==> config.mk <==
export PLATFORM = ihp-sg13g2
export DESIGN_NAME = thermal_scan_sequencer
export DESIGN_NICKNAME = d
export VERILOG_FILES = /design/src/rtl/thermal_scan_sequencer_pkg.sv /design/src/rtl/thermal_scan_sequencer_ch_monitor.sv /design/src/rtl/thermal_scan_sequencer.sv
export SDC_FILE = /design/constraint.sdc
export NUM_CORES = 1
export LEC_CHECK = 0
export BUFFER_PORTS_ARGS = -buffer_cell sg13g2_buf_4
export CAP_MARGIN = 10
export CORE_UTILIZATION = 45
export DETAILED_ROUTE_END_ITERATION = 8
export PLACE_DENSITY_LB_ADDON = 0.15
export SLEW_MARGIN = 20
export SYNTH_ARGS = -nofsm -noshare
export SYNTH_HDL_FRONTEND = slang
export SYNTH_SLANG_ARGS = --single-unit
export TNS_END_PERCENT = 10
==> constraint.sdc <==
create_clock -name clk -period 1.05 [get_ports clk]
set_input_delay 0.0525 -clock clk [delete_from_list [all_inputs] [get_ports clk]]
set_output_delay 0.0525 -clock clk [all_outputs]
set_load 0.01 [all_outputs]
==> src/rtl/thermal_scan_sequencer_pkg.sv <==
// Shared types and default thresholds for the thermal scan sequencer.
package thermal_pkg;

  typedef logic [7:0] temp_t;

  typedef enum logic [2:0] {
    IDLE  = 3'd0,
    START = 3'd1,
    WAIT  = 3'd2,
    EVAL  = 3'd3,
    GAP   = 3'd4
  } state_t;

  localparam temp_t MIN_TEMP      = 8'd100;
  localparam temp_t ALARM_TEMP    = 8'd200;
  localparam temp_t SHUTDOWN_TEMP = 8'd250;

endpackage

==> src/rtl/thermal_scan_sequencer_ch_monitor.sv <==
// Per-channel alarm persistence tracker.
// Optional macro THERM_HYST_EN: once raised, the flag holds through samples
// in ALARM_TEMP-HYST .. ALARM_TEMP-1 instead of clearing below ALARM_TEMP.
module thermal_ch_monitor
  import thermal_pkg::*;
#(
  parameter temp_t MIN_TEMP   = thermal_pkg::MIN_TEMP,
  parameter temp_t ALARM_TEMP = thermal_pkg::ALARM_TEMP,
  parameter int    PERSIST    = 3,
  parameter temp_t HYST       = 8'd10
) (
  input  logic       clk,
  input  logic       rst,
  input  logic       hit,     // non-shutdown sample for this channel
  input  logic       clr,     // shutdown sample on any channel
  input  logic [7:0] sample,
  output logic       flag
);

`ifdef THERM_HYST_EN
  localparam bit HYST_ON = 1'b1;
`else
  localparam bit HYST_ON = 1'b0;
`endif

  localparam int            PW      = $clog2(PERSIST + 1);
  localparam logic [PW-1:0] P_MAX   = PW'(PERSIST);
  localparam temp_t         BAND    = HYST_ON ? HYST : 8'd0;
  localparam temp_t         HOLD_LO = ALARM_TEMP - BAND;

  logic [PW-1:0] persist;
  logic [PW-1:0] p_next;
  logic          hi;
  logic          hold;

  // Saturating increment, and the band in which a raised flag is kept.
  // With hysteresis off, HOLD_LO equals ALARM_TEMP so hold never applies
  // to a below-alarm sample.
  always_comb begin
    hi     = sample >= ALARM_TEMP;
    hold   = flag && (sample >= HOLD_LO) && (sample >= MIN_TEMP);
    p_next = (persist == P_MAX) ? persist : persist + 1'b1;
  end

  // Persistence counter and alarm flag update on each qualified sample.
  always_ff @(posedge clk) begin
    if (rst) begin
      persist <= '0;
      flag    <= 1'b0;
    end else if (clr) begin
      flag <= 1'b0;
    end else if (hit) begin
      if (hi) begin
        persist <= p_next;
        if (p_next == P_MAX) flag <= 1'b1;
      end else if (!hold) begin
        persist <= '0;
        flag    <= 1'b0;
      end
    end
  end

endmodule

==> src/rtl/thermal_scan_sequencer.sv <==
// Round-robin thermal sensor scanner over one shared ADC.
// Optional macro THERM_HYST_EN enables alarm hysteresis in the channel monitors.
// Sample classification is registered on the adc_done edge, so temp_valid,
// underrange, shutdown and alarm_mask are all visible during the EVAL cycle.
module thermal_scan_sequencer
  import thermal_pkg::*;
#(
  parameter int    NUM_CH        = 4,
  parameter int    CH_W          = 2,
  parameter temp_t MIN_TEMP      = thermal_pkg::MIN_TEMP,
  parameter temp_t ALARM_TEMP    = thermal_pkg::ALARM_TEMP,
  parameter temp_t SHUTDOWN_TEMP = thermal_pkg::SHUTDOWN_TEMP,
  parameter int    PERSIST       = 3,
  parameter int    GAP_CYC       = 16,
  parameter int    TIMEOUT_CYC   = 64,
  parameter temp_t HYST          = 8'd10
) (
  input  logic              clk,
  input  logic              rst,
  input  logic              enable,
  output logic              adc_start,
  output logic [CH_W-1:0]   adc_ch,
  input  logic              adc_done,
  input  logic [7:0]        adc_data,
  output logic [7:0]        temp_out,
  output logic [CH_W-1:0]   temp_ch,
  output logic              temp_valid,
  output logic              underrange,
  output logic              alarm,
  output logic [NUM_CH-1:0] alarm_mask,
  output logic              shutdown,
  output logic              timeout_err
);

  localparam int CNT_MAX = (TIMEOUT_CYC > GAP_CYC) ? TIMEOUT_CYC : GAP_CYC;
  localparam int CNT_W   = $clog2(CNT_MAX + 1);

  state_t          state;
  logic [CH_W-1:0] ptr;
  logic [CH_W-1:0] next_ptr;
  logic [CNT_W-1:0] cnt;
  logic            ev_done;
  logic            ev_shut;
  logic            ev_hit;

  // Accepted conversion and its shutdown/non-shutdown split.
  always_comb begin
    ev_done  = (state == WAIT) && adc_done;
    ev_shut  = ev_done && (adc_data >= SHUTDOWN_TEMP);
    ev_hit   = ev_done && (adc_data < SHUTDOWN_TEMP);
    next_ptr = (ptr == CH_W'(NUM_CH - 1)) ? '0 : ptr + 1'b1;
  end

  assign adc_start = (state == START);
  assign adc_ch    = ptr;
  assign alarm     = (|alarm_mask) && !shutdown;

  // Scan FSM, sample classification and sticky error flags.
  always_ff @(posedge clk) begin
    if (rst) begin
      state       <= IDLE;
      ptr         <= '0;
      cnt         <= '0;
      temp_out    <= '0;
      temp_ch     <= '0;
      temp_valid  <= 1'b0;
      underrange  <= 1'b0;
      shutdown    <= 1'b0;
      timeout_err <= 1'b0;
    end else begin
      temp_valid <= 1'b0;
      underrange <= 1'b0;
      case (state)
        IDLE: if (enable && !shutdown) state <= START;
        START: begin
          cnt   <= '0;
          state <= WAIT;
        end
        WAIT: begin
          // A done on the terminal count wins over the timeout.
          if (adc_done) begin
            state <= EVAL;
            if (adc_data >= SHUTDOWN_TEMP) begin
              shutdown <= 1'b1;
            end else if (adc_data >= MIN_TEMP) begin
              temp_out   <= adc_data;
              temp_ch    <= ptr;
              temp_valid <= 1'b1;
            end else begin
              underrange <= 1'b1;
            end
          end else if (cnt == CNT_W'(TIMEOUT_CYC - 1)) begin
            timeout_err <= 1'b1;
            ptr         <= next_ptr;
            cnt         <= '0;
            state       <= GAP;
          end else begin
            cnt <= cnt + 1'b1;
          end
        end
        EVAL: begin
          ptr   <= next_ptr;
          cnt   <= '0;
          state <= GAP;
        end
        GAP: begin
          if (shutdown)                            state <= IDLE;
          else if (cnt == CNT_W'(GAP_CYC - 1))     state <= enable ? START : IDLE;
          else                                     cnt   <= cnt + 1'b1;
        end
        default: state <= IDLE;
      endcase
    end
  end

  for (genvar i = 0; i < NUM_CH; i++) begin : g_ch
    thermal_ch_monitor #(
      .MIN_TEMP   (MIN_TEMP),
      .ALARM_TEMP (ALARM_TEMP),
      .PERSIST    (PERSIST),
      .HYST       (HYST)
    ) u_mon (
      .clk    (clk),
      .rst    (rst),
      .hit    (ev_hit && (ptr == CH_W'(i))),
      .clr    (ev_shut),
      .sample (adc_data),
      .flag   (alarm_mask[i])
    );
  end

endmodule

==> metrics.txt, run 1 <==
Leakage=201 nW; Vias/cell=5.38; Iter 0 DRT Violations=89; Worst Path Max Fanout=3; Placed Instances=311; Root Buffer=buf_4; Initial DRT Pass Iterations=4; Routed Metal3 length=2880 µm; Area Overhead vs Synth=37.0%; Metal2 WL=3520 µm; worst r2r src=state[1]; YS warnings=1; Worst setup SP type=flop; final setup vio count=23; vias=1817; Comb power frac=9.8%; Synth Register Bits=38; Total Power=0.00302 W; Mapped Cells=219; core area=7680 µm²; GRT Util Overall=6.07%; Core Rows=23; fmax=899 MHz; Nets=345; die height=124 µm; Final min period=1.11 ns; most frequent cells in the layout=44 x buf_4, 38 x tiehi, 36 x a21oi_1, 35 x dfrbpq_1, 35 x buf_1; die width=124 µm; final core occ=63.4%; initial antenna violation count=0; crit path launch=state[1]; failing checks=setup timing; outcome=finished, violations left; Clock Power Share=23.7%; Layout Skew=0.00624 ns; max-slew violations=0; DRC viols=0; total of max-cap violations=0; most common cell after layout, fill and taps aside=buf_4; TritonCTS Buffers=9; crit end category=flop; Seq/Total Area, Yosys=52.3%; # diodes=0; H-tree levels=3; routed wl Metal4=94 µm; gpl congestion=0.466; Tcrit/Tclk final=106%; largest net degree at the start of global routing=9; DIE AREA=15400 µm²; clock latency at the later pin of the worst-skew pair=0.23 ns; vias in the first global route=1868; Max-slew headroom=91.6%; Buffers on Ports=33; first-pass GRT wire length=10600 µm; ratio of cells with drive above 1 in the final layout=23.1%; Post-Syn Area per Cell=16.2 µm²; Synth cell types=30; sw power=0.000508 W; Fin. Hold Viols=0; Clk pin slew, worst setup/hold paths=0.04 ns; worst path required time=1.17 ns; Peak VDD IR=4660 µV; io pins=34; sequential power share=66.6%; internal power=0.00251 W; Synth Cell Area=3560 µm²; DR WL/cell=19.2 µm; Final ANT Viol Nets=0; max-fanout violation count=0; worst setup margin=-0.0624 ns; worst setup path class=flop to flop; unrepaired setup endpoints after global routing=yes; crit path DAT=1.23 ns; post-DP HPWL=4940 µm; hold_ws=0.0110 ns; final wirelength=6500 µm; CTS tree=built; Initial Util=46.3%; aggregate global routing overflow=0; Worst-Margin Slew=0.211 ns; Hold Crit Class=primary input to flop; tap cells=0; Non-Filler Instances=338; Sw Ratio=16.9%; Sink Count=38; clock tree buffer depth=2; pwr dens=619 nW/µm²; Hold Startpoint=adc_data[3]
flip-flops by register name, indices dropped and copies added, names as in the netlist:
signal              cells
cnt                     7
g_ch.u_mon.persist      8
timeout_err             1
adc_ch                  2
state                   3
g_ch.u_mon.flag         4
temp_out                8
underrange              1
temp_ch                 2
shutdown                1
temp_valid              1
cell usage after synthesis:
cell / number / share of area, %
tiehi: 1 / 0.20
nor4_1: 2 / 0.61
inv_1: 11 / 1.7
nand3_1: 3 / 0.77
o21ai_1: 9 / 2.3
nor2b_2: 1 / 0.36
nor2b_1: 5 / 1.3
nand2b_1: 16 / 4.1
a21oi_1: 42 / 11
xnor2_1: 1 / 0.41
buf_4: 2 / 0.82
or2_1: 2 / 0.51
and2_1: 7 / 1.8
nor3_1: 14 / 3.6
or3_1: 2 / 0.71
mux2_1: 1 / 0.51
or4_1: 3 / 1.2
a22oi_1: 1 / 0.31
buf_8: 1 / 0.66
buf_2: 1 / 0.26
nand4_1: 1 / 0.31
buf_1: 9 / 1.8
nand3b_1: 5 / 1.8
dfrbpq_1: 38 / 52
nor4_2: 5 / 3.1
nor2_2: 1 / 0.31
nor2_1: 14 / 2.9
nor3_2: 1 / 0.46
and4_1: 1 / 0.41
nand2_1: 19 / 3.9
through the flow:
| step | setup TNS [ns] | setup slack [ns] | cell area (µm²) |
|---|---|---|---|
| 6_report | -0.616 | -0.0624 | 4870 |
| 5_1_grt | -3.12 | -0.161 | 4870 |
| 4_1_cts | -0.391 | -0.0453 | 4730 |
| 3_3_place_gp | -0.164 | -0.0371 | 4470 |
| 3_5_place_dp | -0.690 | -0.0664 | 4470 |
| 2_1_floorplan | -0.332 | -0.0374 | 3830 |
kinds of logic after synthesis:
logic type      after synthesis  synth area share (%)
compound gates               52                  13.3
xor+xnor                      1                 0.408
flops                        38                  52.3
other cells                   1                 0.204
mux                           1                 0.510
buf+inv                      24                  5.26
simple gates                102                  28.0
area by class of cell:
| type | instances | area [µm²] |
|---|---|---|
| fill | 413 | 2810 |
| multi-input combinational | 156 | 1580 |
| clock inverter | 2 | 10.9 |
| timing repair buffer | 79 | 911 |
| clock buffer | 14 | 167 |
| inverter | 11 | 59.9 |
| sequential | 38 | 1870 |
| tie | 38 | 276 |
timing repair:
action                                  4_1_cts  5_1_grt
resized for setup                             5       13
hold buffers                                  2        2
cloned                                        0        0
endpoints found under the hold margin         2        2
pin swaps                                     9       12
endpoints found under the setup margin       25       30
setup buffers                                 3        4
critical path, stage by stage, from the launching register on:
cell and delay, ns:
dfrbpq_2 0.19, nor2b_2 0.10, nand3b_1 0.11, buf_1 0.11
a22oi_1 0.15, buf_1 0.12, mux2_1 0.16, and2_1 0.07
worst paths after layout:
path	endpoint	slack [ns]	depth (start not counted)
max	cnt[2]	-0.06	7
min	temp_out[3]	0.01	3
max reg2reg	cnt[2]	-0.06	7
min reg2reg	timeout_err	0.29	2
power by group through the flow:
stage	registers [W]	logic [W]	clock network [W]
detailed placement	0.00203	0.000265	0
finish	0.00201	0.000295	0.000714
floorplan	0.00203	0.000155	0
global placement	0.00203	0.000261	0
global route	0.00201	0.000327	0.000802
CTS	0.00201	0.000276	0.000740
metal layers:
metal   part of all wire (%)  GRT usage (%)
Metal2                    54           15.7
Metal3                    44           9.40
Metal4                   1.4              0
Metal5                     0              0
Power figures use the tool's default switching activity.
==> run 2: changes to the inputs <==
--- a/config.mk
+++ b/config.mk
@@ -10,6 +10,7 @@
 export CORE_UTILIZATION = 45
 export DETAILED_ROUTE_END_ITERATION = 8
 export PLACE_DENSITY_LB_ADDON = 0.15
+export SETUP_SLACK_MARGIN = 0.1
 export SLEW_MARGIN = 20
 export SYNTH_ARGS = -nofsm -noshare
 export SYNTH_HDL_FRONTEND = slang
==> run 2 against run 1 <==
The flow still finishes with violations (setup timing); first-iteration DRC count decreased by 27%; via count shrank 0.28%; count of clock-buffer cells in the layout is the same; non-clock buffer count is the same; critical path depth did not move; largest cell class unchanged; highest routed layer unchanged; total power barely moved.
==> metrics.txt, run 2 (same netlist as run 1, synthesis figures left out) <==
Max-slew headroom=91.6%; first-pass GRT wire length=10600 µm; DRC viols=0; Hold Startpoint=adc_data[3]; Worst setup SP type=flop; unrepaired setup endpoints after global routing=yes; clock latency at the later pin of the worst-skew pair=0.22 ns; Comb power frac=9.9%; Fin. Hold Viols=0; max-slew violations=0; core area=7680 µm²; final setup vio count=22; Leakage=201 nW; max-fanout violation count=0; worst r2r src=state[1]; clock tree buffer depth=2; largest net degree at the start of global routing=9; H-tree levels=3; crit path DAT=1.24 ns; GRT Util Overall=6.06%; internal power=0.00251 W; total of max-cap violations=0; R2R setup slack=-0.07 ns; CTS tree=built; most common cell after layout, fill and taps aside=buf_4; Setup TNS=-0.665 ns; worst setup margin=-0.0702 ns; Metal2 WL=3580 µm; initial antenna violation count=0; Iter 0 DRT Violations=65; Peak VDD IR=3760 µV; Layout Skew=0.00554 ns; Clk pin slew, worst setup/hold paths=0.04 ns; DIE AREA=15400 µm²; outcome=finished, violations left; Register-to-Register Path Depth=7; Buffers on Ports=33; io pins=34; most frequent cells in the layout=45 x buf_4, 38 x a21oi_1, 38 x tiehi, 33 x buf_1, 31 x dfrbpq_1; Routed Metal3 length=2810 µm; Sink Count=38; Core Rows=23; Worst-Margin Slew=0.211 ns; Final ANT Viol Nets=0; worst path required time=1.17 ns; sequential power share=66.6%; Tcrit/Tclk final=107%; Area Overhead vs Synth=36.9%; Initial DRT Pass Iterations=4; Total Power=0.00302 W; capturing point of the worst reg2reg path=cnt[2]; Nets=345; gpl congestion=0.466; Clock Power Share=23.5%; tap cells=0; final wirelength=6460 µm; crit end category=flop; Fillers=407; vias=1812; pwr dens=619 nW/µm²; die height=124 µm; aggregate global routing overflow=0; TritonCTS Buffers=9; Root Buffer=buf_4; largest registers=g_ch.u_mon.persist (8), temp_out (8), cnt (7); Hold Path Cell Cnt=3; # diodes=0; sw power=0.000505 W; worst setup path class=flop to flop; Final min period=1.12 ns; Initial Util=46.3%; routed wl Metal4=68 µm; post-DP HPWL=4940 µm; die width=124 µm; fmax=893 MHz; Sw Ratio=16.7%; vias in the first global route=1867; DR WL/cell=19.1 µm; Worst Hold Endpoint=temp_out[3]; failing checks=setup timing; ratio of cells with drive above 1 in the final layout=25.4%; Vias/cell=5.36; Worst Path Max Fanout=3; Hold Crit Class=primary input to flop
-- run 2: cell count changes in the layout (fill, tap and decap cells not counted), moves of 2 or more --
| cell | before | now |
|---|---|---|
| a21oi_1 | 36 | 38 |
| a21oi_2 | 6 | 4 |
| dfrbpq_1 | 35 | 31 |
| buf_2 | 8 | 11 |
| dfrbpq_2 | 3 | 7 |
| buf_1 | 35 | 33 |
-- run 2: layout make-up --
class	instances	area, µm²	share of cell area, %
flip-flops and latches	38	1870	38.5
multi-input cells	156	1580	32.5
repair buffers	79	898	18.4
tie cells	38	276	5.66
clock buffers	14	167	3.43
inverters	11	59.9	1.23
clock inverters	2	10.9	0.224
-- run 2: timing repair --
| action | 4_1_cts | 5_1_grt |
|---|---|---|
| resized for setup | 9 | 17 |
| setup buffers | 4 | 4 |
| pin swaps | 17 | 12 |
| endpoints found under the setup margin | 33 | 38 |
| hold endpoints to repair | 2 | 1 |
| hold buffers | 2 | 1 |
-- run 2: metal layers --
metal | part of all wire (%) | track usage, % | vias up
Metal5 | 0 | 0 | -
Metal4 | 1.1 | 0 | 0
Metal2 | 55 | 15.7 | 813
Metal1 | - | - | 981
Metal3 | 44 | 9.40 | 18
-- run 2: how the worst max path moves through the flow --
stage | endpoint | startpoint | slack (ns) | depth (start not counted)
6_report | cnt[2] | state[1] | -0.07 | 7
2_1_floorplan | temp_out[6] | state[1] | -0.04 | 7
5_1_grt | temp_out[4] | state[1] | -0.13 | 7
4_1_cts | g_ch[0].u_mon.persist[1] | state[1] | -0.04 | 6
3_3_place_gp | adc_ch[1] | cnt[2] | -0.04 | 5
3_5_place_dp | temp_out[2] | state[1] | -0.07 | 7
-- run 2: metrics by stage --
| step | utilization [%] | hold WS (ns) | setup slack, ns | area (µm²) | cells |
|---|---|---|---|---|---|
| after global routing | 63.4 | 0.00509 | -0.134 | 4870 | 338 |
| after detailed placement | 58.2 | 0.232 | -0.0664 | 4470 | 311 |
| after global placement | 58.2 | 0.225 | -0.0371 | 4470 | 311 |
| after CTS | 61.8 | 0.00421 | -0.0423 | 4740 | 333 |
| after floorplan | - | 0.158 | -0.0374 | 3830 | 256 |
| final | 63.4 | 0.00735 | -0.0702 | 4870 | 338 |
-- run 2: power by group through the flow --
stage                     combinational [W]  clock [W]  sequential, W
after floorplan                    0.000155          0        0.00203
after global placement             0.000261          0        0.00203
after detailed placement           0.000265          0        0.00203
after CTS                          0.000278   0.000740        0.00201
after global routing               0.000329   0.000802        0.00201
final                              0.000298   0.000708        0.00201
-- run 2: critical path, cell delays in order (launching register included) --
cell	delay [ns]
dfrbpq_2	0.19
nor2b_2	0.10
nand3b_1	0.11
buf_1	0.11
a22oi_1	0.15
buf_1	0.12
mux2_1	0.16
and2_1	0.07
==> run 3: changes to the inputs <==
--- a/config.mk
+++ b/config.mk
@@ -9,6 +9,7 @@
 export CAP_MARGIN = 10
 export CORE_UTILIZATION = 45
 export DETAILED_ROUTE_END_ITERATION = 8
+export MAX_ROUTING_LAYER = Metal4
 export PLACE_DENSITY_LB_ADDON = 0.15
 export SETUP_SLACK_MARGIN = 0.1
 export SLEW_MARGIN = 20
==> run 3 against run 2 <==
The run still ends with setup timing unresolved; critical endpoint unchanged; sequential power about the same; register-to-register slack about the same; clock skew about the same; count of clock-buffer cells in the layout unchanged; flip-flop and latch count unchanged; cell count unchanged.
==> metrics.txt, run 3 (same netlist as run 1, synthesis figures left out) <==
largest net degree at the start of global routing=9; core area=7680 µm²; die width=124 µm; CP max stage delay=0.19 ns; Clk pin slew, worst setup/hold paths=0.04 ns; Fin. Hold Viols=0; aggregate global routing overflow=0; gpl congestion=0.575; CTS tree=built; pwr dens=619 nW/µm²; initial antenna violation count=0; Initial Util=46.3%; fmax=886 MHz; Worst setup SP type=flop; Worst-Margin Slew=0.211 ns; total of max-cap violations=0; Buf/Inv on CP=2; Leakage=201 nW; Peak VDD IR=3750 µV; failing checks=setup timing; Core Rows=23; final setup vio count=22; Iter 0 DRT Violations=77; Sink Count=38; Placement Setup Slack=-0.0664 ns; Tcrit/Tclk final=107%; worst setup margin=-0.0782 ns; # diodes=0; most frequent cells in the layout=45 x buf_4, 38 x a21oi_1, 38 x tiehi, 33 x buf_1, 31 x dfrbpq_1; vias=1803; Layout Skew=0.00506 ns; CP top delay family=simple AND/OR/NAND/NOR gates; Worst Path Max Fanout=3; crit path DAT=1.25 ns; Final min period=1.13 ns; DR WL/cell=19.1 µm; GRT Util Overall=8.43%; most common cell after layout, fill and taps aside=buf_4; ratio of cells with drive above 1 in the final layout=25.4%; Hold Crit Class=primary input to flop; first-pass GRT wire length=10700 µm; worst setup path class=flop to flop; post-DP HPWL=4940 µm; crit end category=flop; Initial DRT Pass Iterations=4; max-fanout violation count=0; Final ANT Viol Nets=0; outcome=finished, violations left; largest registers=g_ch.u_mon.persist (8), temp_out (8), cnt (7); crit-path cells=nor2b_2 > nand3b_1 > buf_1 > a22oi_1 > buf_1 > mux2_1 > and2_1; DRC viols=0; Area Overhead vs Synth=36.9%; Vias/cell=5.33; Nets=345; worst path required time=1.17 ns; tap cells=0; Placed Instances=311; slowest CP cell=dfrbpq_2; io pins=34; TritonCTS Buffers=9; Root Buffer=buf_4; H-tree levels=3; Buffers on Ports=33; Non-Filler Instances=338; Max-slew headroom=91.6%; Fillers=407; unrepaired setup endpoints after global routing=yes; clock tree buffer depth=2; DIE AREA=15400 µm²; max-slew violations=0; final wirelength=6460 µm; vias in the first global route=1891; die height=124 µm; clock latency at the later pin of the worst-skew pair=0.22 ns; Crit path top cell by count=buf_1
run 3: layer usage:
metal,global-route usage (%),vias up,routed length (µm)
Metal1,-,978,-
Metal2,15.5,800,3570
Metal3,9.47,25,2810
Metal4,0,0,79
Metal5,-,-,0
run 3: path summary, 6_finish.rpt:
check	startpoint	to	slack [ns]	depth (start not counted)
max	state[1]	cnt[2]	-0.08	7
min	adc_data[3]	temp_out[3]	0.008	3
max reg2reg	state[1]	cnt[2]	-0.08	7
min reg2reg	timeout_err	timeout_err	0.29	2
run 3: final cells by class:
cell class / instances / area, µm² / area share, %
Tie cell: 38 / 276 / 5.66
Multi-Input combinational cell: 156 / 1580 / 32.5
Timing Repair Buffer: 79 / 898 / 18.4
Clock inverter: 2 / 10.9 / 0.224
Clock buffer: 14 / 167 / 3.43
Inverter: 11 / 59.9 / 1.23
Sequential cell: 38 / 1870 / 38.5
run 3: through the flow:
stage / hold WS (ns) / power (W) / area (µm²) / TNS [ns] / utilization (%)
6_report: 0.00809 / 0.00302 / 4870 / -0.767 / 63.4
5_1_grt: 0.00519 / 0.00314 / 4870 / -2.89 / 63.4
4_1_cts: 0.00421 / 0.00303 / 4740 / -0.357 / 61.8
3_5_place_dp: 0.232 / 0.00230 / 4470 / -0.690 / 58.2
3_3_place_gp: 0.225 / 0.00229 / 4470 / -0.164 / 58.2
2_1_floorplan: 0.158 / 0.00219 / 3830 / -0.332 / -
run 3: report_power, final:
group / switching [W] / total, W / internal (W)
registers: 0.0000151 / 0.00201 / 0.00200
clock network: 0.000334 / 0.000707 / 0.000373
logic: 0.000155 / 0.000298 / 0.000143
run 3: worst register-to-register path: cells and delay by family, from the launching register on:
| kind | cells | stage delay [ns] |
|---|---|---|
| AO/OA/AOI/OAI | 1 | 0.15 |
| multiplexers | 1 | 0.16 |
| flip-flops | 1 | 0.19 |
| buffers and inverters | 2 | 0.23 |
| AND/OR/NAND/NOR | 3 | 0.29 |
run 3: repair_timing:
| action | in CTS | in global routing |
|---|---|---|
| hold endpoints to repair | 2 | 1 |
| setup endpoints to repair | 33 | 38 |
| pin swaps | 17 | 12 |
| gates resized for setup | 9 | 17 |
| setup buffers | 4 | 4 |
| hold buffers | 2 | 1 |
